## config.mk

```make
export PLATFORM = asap7
export DESIGN_NAME = mole_spawner
export DESIGN_NICKNAME = d
export VERILOG_FILES = /design/src/rtl/mole_spawner.sv
export SDC_FILE = /design/constraint.sdc
export NUM_CORES = 1
export LEC_CHECK = 0
export BUFFER_PORTS_ARGS = -buffer_cell BUFx3_ASAP7_75t_R
export CAP_MARGIN = 20
export CORE_MARGIN = 0.75
export CORE_UTILIZATION = 63
export CORNER = TC
export DETAILED_ROUTE_END_ITERATION = 6
export PLACE_DENSITY_LB_ADDON = 0.15
export SLEW_MARGIN = 5
export SYNTH_ARGS = -nofsm -noshare
export SYNTH_HDL_FRONTEND = slang
export SYNTH_SLANG_ARGS = --single-unit
```

## constraint.sdc

```tcl
# times in ps, capacitances in fF
create_clock -name clk -period 580 [get_ports clk]
set_clock_uncertainty 5 [all_clocks]
set_input_delay 58 -clock clk [delete_from_list [all_inputs] [get_ports clk]]
set_output_delay 58 -clock clk [all_outputs]
set_load 3 [all_outputs]
```

## src/rtl/mole_spawner.sv

```systemverilog
// mole_spawner: picks pseudo-random hole positions from a free-running
// 16-bit Galois LFSR, shows one mole at a time and retires it on a hit or
// a timeout. It counts spawned moles and unhit (timed-out) moles.
// Optional feature macro: SPEEDUP_EN. When it is defined, the UP window
// shrinks by UP_TICKS/16 after each hit, with a floor of UP_TICKS/4.
module mole_spawner #(
    parameter int          NUM_HOLES = 18,
    parameter int          UP_TICKS  = 50000000,
    parameter int          GAP_TICKS = 12500000,
    parameter logic [15:0] LFSR_SEED = 16'hACE1
) (
    input  logic                 clk,
    input  logic                 reset,
    input  logic                 run,
    input  logic                 hit,
    output logic [4:0]           mole_position,
    output logic                 mole_valid,
    output logic [NUM_HOLES-1:0] mole_leds,
    output logic [11:0]          mole_count,
    output logic [11:0]          miss_count
);

    localparam logic [4:0]  NO_MOLE   = 5'd31;
    localparam logic [15:0] LFSR_MASK = 16'hB400;
    localparam logic [11:0] CNT_MAX   = 12'hFFF;
    localparam int          TMAX      = (UP_TICKS > GAP_TICKS) ? UP_TICKS : GAP_TICKS;
    localparam int          TW        = $clog2(TMAX + 1);
    localparam logic [TW-1:0] GAP_LAST = TW'(GAP_TICKS - 1);
    localparam logic [TW-1:0] UP_FULL  = TW'(UP_TICKS);

    typedef enum logic [1:0] {S_IDLE, S_GAP, S_PICK, S_UP} state_t;

    state_t                 state_q, state_d;
    logic [TW-1:0]          timer_q, timer_d;
    logic [4:0]             pos_q, pos_d;
    logic                   valid_q, valid_d;
    logic [NUM_HOLES-1:0]   leds_q, leds_d;
    logic [4:0]             last_q, last_d;
    logic [11:0]            mcnt_q, mcnt_d;
    logic [11:0]            miss_q, miss_d;
    logic [15:0]            lfsr_q, lfsr_d;
    logic [4:0]             cand;
    logic [TW-1:0]          up_last;

`ifdef SPEEDUP_EN
    localparam logic [TW-1:0] WIN_STEP  = TW'(UP_TICKS / 16);
    localparam logic [TW-1:0] WIN_FLOOR = TW'(UP_TICKS / 4);
    logic [TW-1:0] window_q, window_d;

    // Current UP length comes from the shrinking window.
    always_comb up_last = window_q - TW'(1);
`else
    // Fixed UP length.
    always_comb up_last = UP_FULL - TW'(1);
`endif

    assign cand = lfsr_q[4:0];

    // Next-state logic for the FSM, the counters, the LFSR and the outputs.
    always_comb begin
        state_d = state_q;
        timer_d = timer_q;
        pos_d   = pos_q;
        valid_d = valid_q;
        leds_d  = leds_q;
        last_d  = last_q;
        mcnt_d  = mcnt_q;
        miss_d  = miss_q;
        lfsr_d  = {1'b0, lfsr_q[15:1]} ^ (lfsr_q[0] ? LFSR_MASK : 16'h0000);
`ifdef SPEEDUP_EN
        window_d = window_q;
`endif
        if (!run) begin
            // Abandoning the game: blank the display. A mole that was up
            // counts as neither a hit nor a miss.
            state_d = S_IDLE;
            timer_d = '0;
            pos_d   = NO_MOLE;
            valid_d = 1'b0;
            leds_d  = '0;
        end else begin
            case (state_q)
                S_IDLE: begin
                    state_d = S_GAP;
                    timer_d = '0;
`ifdef SPEEDUP_EN
                    window_d = UP_FULL;
`endif
                end
                S_GAP: begin
                    if (timer_q == GAP_LAST) begin
                        state_d = S_PICK;
                        timer_d = '0;
                    end else begin
                        timer_d = timer_q + TW'(1);
                    end
                end
                S_PICK: begin
                    // Reject an out-of-range candidate or a repeat of the
                    // last hole, then retry next cycle with a fresh LFSR value.
                    if ((int'(cand) < NUM_HOLES) && (cand != last_q)) begin
                        state_d = S_UP;
                        timer_d = '0;
                        pos_d   = cand;
                        valid_d = 1'b1;
                        leds_d  = NUM_HOLES'(1) << cand;
                        last_d  = cand;
                        if (mcnt_q != CNT_MAX) mcnt_d = mcnt_q + 12'd1;
                    end
                end
                S_UP: begin
                    // A hit takes priority over a timeout in the same cycle.
                    if (hit || (timer_q == up_last)) begin
                        state_d = S_GAP;
                        timer_d = '0;
                        pos_d   = NO_MOLE;
                        valid_d = 1'b0;
                        leds_d  = '0;
                        if (!hit && (miss_q != CNT_MAX)) miss_d = miss_q + 12'd1;
`ifdef SPEEDUP_EN
                        if (hit) begin
                            if (window_q >= WIN_FLOOR + WIN_STEP)
                                window_d = window_q - WIN_STEP;
                            else
                                window_d = WIN_FLOOR;
                        end
`endif
                    end else begin
                        timer_d = timer_q + TW'(1);
                    end
                end
                default: state_d = S_IDLE;
            endcase
        end
    end

    // All state registers. Reset takes priority over run and hit.
    always_ff @(posedge clk) begin
        if (reset) begin
            state_q <= S_IDLE;
            timer_q <= '0;
            pos_q   <= NO_MOLE;
            valid_q <= 1'b0;
            leds_q  <= '0;
            last_q  <= NO_MOLE;
            mcnt_q  <= '0;
            miss_q  <= '0;
            lfsr_q  <= LFSR_SEED;
`ifdef SPEEDUP_EN
            window_q <= UP_FULL;
`endif
        end else begin
            state_q <= state_d;
            timer_q <= timer_d;
            pos_q   <= pos_d;
            valid_q <= valid_d;
            leds_q  <= leds_d;
            last_q  <= last_d;
            mcnt_q  <= mcnt_d;
            miss_q  <= miss_d;
            lfsr_q  <= lfsr_d;
`ifdef SPEEDUP_EN
            window_q <= window_d;
`endif
        end
    end

    assign mole_position = pos_q;
    assign mole_valid    = valid_q;
    assign mole_leds     = leds_q;
    assign mole_count    = mcnt_q;
    assign miss_count    = miss_q;

endmodule
```

==> impl_metrics.toml, run 1 <==
[status]
status = "completed"

[route]
viasPerCell = 7.455
drt-initial-drc-count = 158
drtPass1Iterations = 3
ant_nets = 0
vias = 5129
detail_route.wl_per_cell_um = 1.901
drcViolationCount = 0
routed_wl_um = 1308

[cells_and_area]
fin_nets = 610
instances_no_fill = 688
antenna_cells = 0
fin_area_um2 = 79.11
fillers = 582
layout_common_cells = "DFFHQNx1 (97), INVx1 (78), OR3x1 (56)"
area_growth_syn_to_layout_pct = 8.391
final_common_cell = "DFFHQNx1"
drive_above_1_share = 0.2557

[cts]
hold_buffers = 0
cts.repair.resized = 0
root_buffer = "BUFx4"
clkLatencyLatePin_ps = 66
htreeDepth = 3
cts_setup_buffers = 0
clkTransAtPathRegs_ps = 27
cts_tree = "built"
cts_buffers = 9
cts_buffer_depth = 2
cts.sinks = 97

[placement]
dp_hpwl_um = 909.2
io_buffers = 51
place_area_um2 = 76.81
numPlacedInstances = 673
place_congestion = 0.5682

[floorplanning]
ioPinCount = 52
initial_utilization = 0.6450
die_area_um2 = 150.4
die_y_um = 12.26
die_w_um = 12.26
rows = 39
coreArea_um2 = 113.2

[setup_path]
cp-start-kind = "flop"
worstPathRequired_ps = 627
cp-end-kind = "flop"
timing.setup.critical_path_class = "flop to flop"
ff2ff_path_depth = 6
critPathMaxFanout = 23
arrival_ps = 468

[job]
maxCapViolCount = 0

[synth]
syn_nets = 585
synth_seq_cells = 97
synth.avg_cell_area_um2 = 0.1256
ys_seq_area_frac = 0.3875
synth_cell_types = 35
synth_warnings = 1
synth_top_area_cell = "DFFHQNx1"
synthCells = 581
synth_ff_type = "DFFHQNx1"
ys_top_cells_by_area = "DFFHQNx1 (39%), OR3x1 (6.7%), OAI21x1 (5.0%)"
yosysTopAreaCellShare = 0.3875
synth_area_um2 = 72.99
synth-async-reset-ratio = 0

[sta]
tns_ps = 0
fmax_ghz = 2.372
rsz0062_at_grt = "false"
setup_viol = 0
timing.final.crit_share = 0.7268
finalHoldViolCount = 0
max_slew_margin = 0.5592
tightest_slew_ps = 141.1
slew_viol_final = 0
min_period_ps = 421.5

[grt]
grt_pass1_vias = 4835
grt_max_degree = 37
grt.overflow.total = 0
grtUsageTotal = 0.1108
grt_pass1_wl_um = 2195

[power_and_ir_drop]
p_leak_uw = 0.07625
power.density_mw_per_mm2 = 4684
vdd_drop_max_mv = 2.655

[worst_hold_path]
worstHoldPathCells = 2
hold_class = "primary input to flop"
final timing paths:
path	start	end	slack, ps
worst max register to register	timer_q[0]	mole_leds[5]	158
worst min-delay path	reset	miss_count[11]	36
worst min register to register	lfsr_q[12]	lfsr_q[11]	37
worst max-delay path	timer_q[0]	mole_leds[5]	158
Yosys cell counts (2+ instances only):
cell	n
AO21x1	24
AOI21x1	10
AO32x1	7
AND3x1	18
OR3x1	56
DFFHQNx1	97
BUFx2	34
OA31x2	3
AO221x1	2
AND5x1	4
NOR2x1	21
OR2x2	19
OAI21x1	31
XOR2x2	4
AOI22x1	5
OA211x2	17
INVx1	78
AND2x2	23
OA21x2	7
XNOR2x2	13
OR4x1	35
NAND3x1	3
AOI221x1	2
NAND2x1	41
OR5x1	15
BUFx6f	3
through the flow:
step / hold slack (ps) / setup WS, ps / util / total power (uW)
floorplan: 40.68 / 200.4 / - / 235.8
global placement: 41.43 / 171.7 / 0.6788 / 236.9
finish: 35.80 / 158.5 / 0.6991 / 370.6
CTS: 32.59 / 160.8 / 0.6991 / 371.7
detailed placement: 41.09 / 166.4 / 0.6788 / 237.2
global route: 35.14 / 146.0 / 0.6991 / 379.1
layer usage:
| metal | global-route usage | wire length [um] | vias to the layer above |
|---|---|---|---|
| M3 | 0.2069 | 628 | 304 |
| M2 | 0.2723 | 527 | 2740 |
| M6 | 0 | 0 | 0 |
| M4 | 0.02969 | 122 | 34 |
| M7 | 0 | 0 | - |
| M1 | - | - | 2051 |
| M5 | 0.03518 | 30 | 0 |
state kept, by name, indices dropped and copies added (netlist names):
signal and cells:
timer_q 26, mole_leds 18, lfsr_q 16, miss_count 12
mole_count 12, last_q 5, mole_position 5, state_q 2
mole_valid 1
area by class of cell:
| class | instances | area [um^2] | share of cell area |
|---|---|---|---|
| tap | 78 | 2.274 | 0.02875 |
| clock inverter | 1 | 0.1166 | 0.001474 |
| clock buffer | 14 | 2.187 | 0.02764 |
| inverter | 78 | 3.412 | 0.04313 |
| timing repair buffer | 52 | 4.549 | 0.05750 |
| sequential | 97 | 28.29 | 0.3575 |
| multi-input combinational | 368 | 38.29 | 0.4840 |
critical path, stage by stage (launching register included):
cell	delay (ps)
DFFHQNx1	77
OR5x1	75
OR2x2	45
OA31x2	37
OR4x1	89
OR5x1	66
OAI21x1	10
where the power goes:
| group | switching, uW | total (uW) | internal (uW) |
|---|---|---|---|
| combinational | 16.2 | 25.0 | 8.72 |
| clock | 66.1 | 142 | 75.5 |
| sequential | 4.20 | 204 | 200 |
| total | 86.6 | 371 | 284 |
kinds of logic after synthesis:
group | count (synthesis) | synth area share
buffers and inverters | 116 | 0.08789
AOI/OAI and AO/OA | 113 | 0.1824
and+or+nand+nor | 238 | 0.3048
DFF | 97 | 0.3875
xor gates and xnor gates | 17 | 0.03736
Note: power is estimated with default switching activity, not from simulation.
==> inputs of run 2 (changes only) <==
--- a/config.mk
+++ b/config.mk
@@ -8,7 +8,7 @@
 export BUFFER_PORTS_ARGS = -buffer_cell BUFx3_ASAP7_75t_R
 export CAP_MARGIN = 20
 export CORE_MARGIN = 0.75
-export CORE_UTILIZATION = 63
+export CORE_UTILIZATION = 60
 export CORNER = TC
 export DETAILED_ROUTE_END_ITERATION = 6
 export PLACE_DENSITY_LB_ADDON = 0.15
==> constraint.sdc (replaced) <==
# times in ps, capacitances in fF
create_clock -name clk -period 410 [get_ports clk]
set_clock_uncertainty 5 [all_clocks]
set_input_delay 41 -clock clk [delete_from_list [all_inputs] [get_ports clk]]
set_output_delay 41 -clock clk [all_outputs]
set_load 3 [all_outputs]
==> impl_metrics.toml, run 2 (same netlist as run 1, synthesis figures left out) <==
[setup_path]
cpMostUsedCell = "OR5x1"
worstPathRequired_ps = 459
critPathMaxFanout = 11
reg2reg_slack_ps = 25
crit_slowest_cell = "OR5x1"
cp-start-kind = "flop"
cp-end-kind = "flop"
crit_chain = "OR5x1 -> OR5x1 -> OR5x1 -> OR4x1 -> XNOR2x2 -> AND2x2"
cp_slowest_stage_delay_ps = 78
timing.setup.critical_path_class = "flop to flop"
ff2ff_path_depth = 6
arrival_ps = 434

[cts]
cts.repair.resized = 0
clkTransAtPathRegs_ps = 27
cts_buffers = 9
cts_tree = "built"
hold_buffers = 0
root_buffer = "BUFx4"
cts_setup_buffers = 0
htreeDepth = 3
clkLatencyLatePin_ps = 66
cts.sinks = 97
cts_buffer_depth = 2

[route]
viasPerCell = 7.337
m2_length_um = 519
drtPass1Iterations = 4
drt-initial-drc-count = 148
vias = 5209
ant_nets = 0
wl_m4_um = 122
dr_wl_m3_um = 632
drcViolationCount = 0
detail_route.wl_per_cell_um = 1.848
routed_wl_um = 1312

[power_and_ir_drop]
vdd_drop_max_mv = 4.054
netSwitchingPower_uw = 121.4
p_leak_uw = 0.07883
p_seq_frac = 0.566
p_int_uw = 383.0
swShare = 0.2407
clockPowerShare = 0.353
power.density_mw_per_mm2 = 6264
power.share.combinational = 0.081

[sta]
setup_viol = 0
timing.final.crit_share = 0.9393
slew_viol_final = 0
tns_ps = 0
max_slew_margin = 0.6072
min_period_ps = 385.1
fmax_ghz = 2.597
finalHoldViolCount = 0
fin_hold_ws_ps = 32.93
rsz0062_at_grt = "false"
tightest_slew_ps = 125.7

[cells_and_area]
final_common_cell = "DFFHQNx1"
antenna_cells = 0
multi_input_area_um2 = 38.29
layout_common_cells = "DFFHQNx1 (97), INVx1 (78), BUFx3 (71)"
post-route-util = 0.6770
fillers = 612
fin_nets = 629
seqCellArea_um2 = 28.29
largest_register_ffs = 26
area_growth_syn_to_layout_pct = 10.35
instances_no_fill = 710
regMostFlops = "timer_q"
drive_above_1_share = 0.2794

[floorplanning]
rows = 40
ioPinCount = 52
die_w_um = 12.53
die_y_um = 12.53
die_area_um2 = 157.0
coreArea_um2 = 119.0
initial_utilization = 0.6135

[placement]
place_congestion = 0.5823
io_buffers = 51
numPlacedInstances = 694
dp_hpwl_um = 940.4

[grt]
grt.overflow.total = 0
grt_max_degree = 36
grt_pass1_vias = 4881
grt_pass1_wl_um = 2173
grtUsageTotal = 0.1067

[worst_hold_path]
worstHoldPathCells = 3
hold_class = "primary input to flop"

[status]
status = "completed"

[job]
maxCapViolCount = 0
run 2: cell count changes in the layout (fill, tap and decap cells not counted), sizes merged:
cell | before | now
BUF | 66 | 85
INV | 79 | 80
run 2: layout make-up:
| class | instances | share of cell area |
|---|---|---|
| Inverter | 78 | 0.04236 |
| Multi-Input combinational cell | 368 | 0.4754 |
| Clock buffer | 14 | 0.02263 |
| Sequential cell | 97 | 0.3512 |
| Clock inverter | 2 | 0.002353 |
| Timing Repair Buffer | 71 | 0.07712 |
| Tap cell | 80 | 0.02896 |
run 2: worst max-delay path: cells and delay by family, from the launching register on:
kind          cells  cell delay, ps
flops             1              67
xor+xnor          1              31
simple gates      5             267
run 2: power groups by stage:
stage	clock network (uW)	registers, uW	logic [uW]
after detailed placement	0	298	40.6
after global routing	189	286	42.7
final	178	285	40.9
after global placement	0	298	40.2
after floorplan	0	297	36.7
after CTS	181	285	40.8
run 2: worst paths after layout:
kind / to / from
worst max-delay path: miss_count[7] / timer_q[2]
worst min-delay path: mole_position[0] / run
worst max register to register: miss_count[7] / timer_q[2]
worst min register to register: lfsr_q[11] / lfsr_q[12]
run 2: layer usage:
layer  part of all wire  track usage
M7                    0            0
M6                    0            0
M5                0.027      0.03747
M4                0.093      0.02710
M3                 0.48       0.2018
M2                 0.40       0.2578
run 2: stage by stage:
step | setup slack [ps] | power (uW) | area [um^2]
global placement | 29.25 | 337.8 | 78.53
CTS | 27.06 | 507.1 | 80.54
finish | 24.87 | 504.5 | 80.54
detailed placement | 25.59 | 338.2 | 78.53
global route | 19.36 | 517.1 | 80.54
floorplan | 30.41 | 333.5 | 72.99
==> inputs of run 3 (changes only) <==
--- a/config.mk
+++ b/config.mk
@@ -5,12 +5,12 @@
 export SDC_FILE = /design/constraint.sdc
 export NUM_CORES = 1
 export LEC_CHECK = 0
-export BUFFER_PORTS_ARGS = -buffer_cell BUFx3_ASAP7_75t_R
 export CAP_MARGIN = 20
 export CORE_MARGIN = 0.75
-export CORE_UTILIZATION = 60
+export CORE_UTILIZATION = 63
 export CORNER = TC
 export DETAILED_ROUTE_END_ITERATION = 6
+export DONT_BUFFER_PORTS = 1
 export PLACE_DENSITY_LB_ADDON = 0.15
 export SLEW_MARGIN = 5
 export SYNTH_ARGS = -nofsm -noshare
==> impl_metrics.toml, run 3 (same netlist as run 1, synthesis figures left out) <==
[setup_path]
ff2ff_path_depth = 6
r2r-end = "miss_count[7]"
worstPathRequired_ps = 460
crit_buf_inv = 0
crit_slowest_cell = "OR5x1"
cp_slowest_stage_delay_ps = 78
path_delay_family = "simple AND/OR/NAND/NOR gates"
reg2reg_from = "timer_q[1]"
arrival_ps = 443
cp-end-kind = "flop"
timing.setup.critical_path_class = "flop to flop"
critPathMaxFanout = 11
crit_chain = "OR5x1 -> OR5x1 -> OR5x1 -> OR4x1 -> XNOR2x2 -> AND2x2"
reg2reg_slack_ps = 17
cpMostUsedCell = "OR5x1"
cp-start-kind = "flop"

[grt]
grt_pass1_vias = 4746
grtUsageTotal = 0.1090
grt_max_degree = 36
grt.overflow.total = 0
grt_pass1_wl_um = 2158

[sta]
tightest_slew_ps = 155.3
slew_viol_final = 0
fmax_ghz = 2.541
fin_hold_ws_ps = 14.01
rsz0062_at_grt = "false"
finalHoldViolCount = 0
max_slew_margin = 0.5148
setup_viol = 0
tns_ps = 0
min_period_ps = 393.5
timing.final.crit_share = 0.9597

[floorplanning]
ioPinCount = 52
coreArea_um2 = 113.2
rows = 39
die_y_um = 12.26
initial_utilization = 0.6450
die_w_um = 12.26
die_area_um2 = 150.4

[cells_and_area]
largest_register_ffs = 26
drive_above_1_share = 0.2132
fin_nets = 576
layout_common_cells = "DFFHQNx1 (97), INVx1 (78), OR3x1 (56)"
regMostFlops = "timer_q"
final_common_cell = "DFFHQNx1"
fillers = 619
area_growth_syn_to_layout_pct = 3.976
instances_no_fill = 655
seqCellArea_um2 = 28.29
multi_input_area_um2 = 38.29
antenna_cells = 0

[route]
drtPass1Iterations = 4
drcViolationCount = 0
vias = 5101
m2_length_um = 517
dr_wl_m3_um = 624
wl_m4_um = 125
drt-initial-drc-count = 135
routed_wl_um = 1304
ant_nets = 0
detail_route.wl_per_cell_um = 1.991
viasPerCell = 7.788

[cts]
cts_setup_buffers = 0
cts.sinks = 97
hold_buffers = 1
cts_buffer_depth = 2
cts_tree = "built"
htreeDepth = 3
clkLatencyLatePin_ps = 67
cts.repair.resized = 0
clkTransAtPathRegs_ps = 29
root_buffer = "BUFx4"
cts_buffers = 9

[placement]
dp_hpwl_um = 918.2
io_buffers = 0
place_congestion = 0.5770
numPlacedInstances = 638

[power_and_ir_drop]
p_leak_uw = 0.06865
power.density_mw_per_mm2 = 6653
totalPowerFinal_uw = 504.9
vdd_drop_max_mv = 3.284

[job]
maxCapViolCount = 0

[worst_hold_path]
worstHoldPathCells = 2
min-delay-start = "run"
whs_endpoint = "timer_q[25]"
hold_class = "primary input to flop"

[status]
status = "completed"
## run 3: changes by cell type in the layout (fill, tap and decap cells not counted)
cell / delta
BUFx3: -55
BUFx4f: -1
BUFx6f: +1
INVx3: +1
INVx6: +1
## run 3: per-layer routing
| metal | track usage | part of all wire |
|---|---|---|
| M6 | 0 | 0 |
| M5 | 0.03850 | 0.028 |
| M2 | 0.2555 | 0.40 |
| M3 | 0.2079 | 0.48 |
| M7 | 0 | 0 |
| M4 | 0.03290 | 0.096 |
## run 3: power by group
part           switching, uW  internal (uW)  leakage (uW)
Clock                   98.1           82.0       0.00263
Sequential              3.04            282        0.0213
Combinational           25.6           13.6        0.0448
Total                    127            378        0.0686
## run 3: stage by stage
step / setup slack, ps / util / cell area, um^2
3_3_place_gp: 22.58 / 0.6522 / 73.80
4_1_cts: 18.23 / 0.6707 / 75.89
6_report: 16.53 / 0.6707 / 75.89
2_1_floorplan: 30.41 / - / 72.99
5_1_grt: 7.163 / 0.6707 / 75.89
3_5_place_dp: 19.14 / 0.6522 / 73.80
## run 3: area by class of cell
| class | count | share of cell area |
|---|---|---|
| Inverter | 78 | 0.04496 |
| Timing Repair Buffer | 18 | 0.02133 |
| Tap cell | 78 | 0.02997 |
| Sequential cell | 97 | 0.3727 |
| Multi-Input combinational cell | 368 | 0.5045 |
| Clock inverter | 4 | 0.004995 |
| Clock buffer | 12 | 0.02152 |
## run 3: how the worst max path moves through the flow
stage,start,to,cells after the start
finish,timer_q[1],miss_count[7],6
global route,timer_q[1],miss_count[7],6
CTS,timer_q[1],miss_count[7],6
detailed placement,timer_q[1],miss_count[7],6
global placement,timer_q[1],miss_count[7],6
floorplan,timer_q[1],mole_leds[11],9
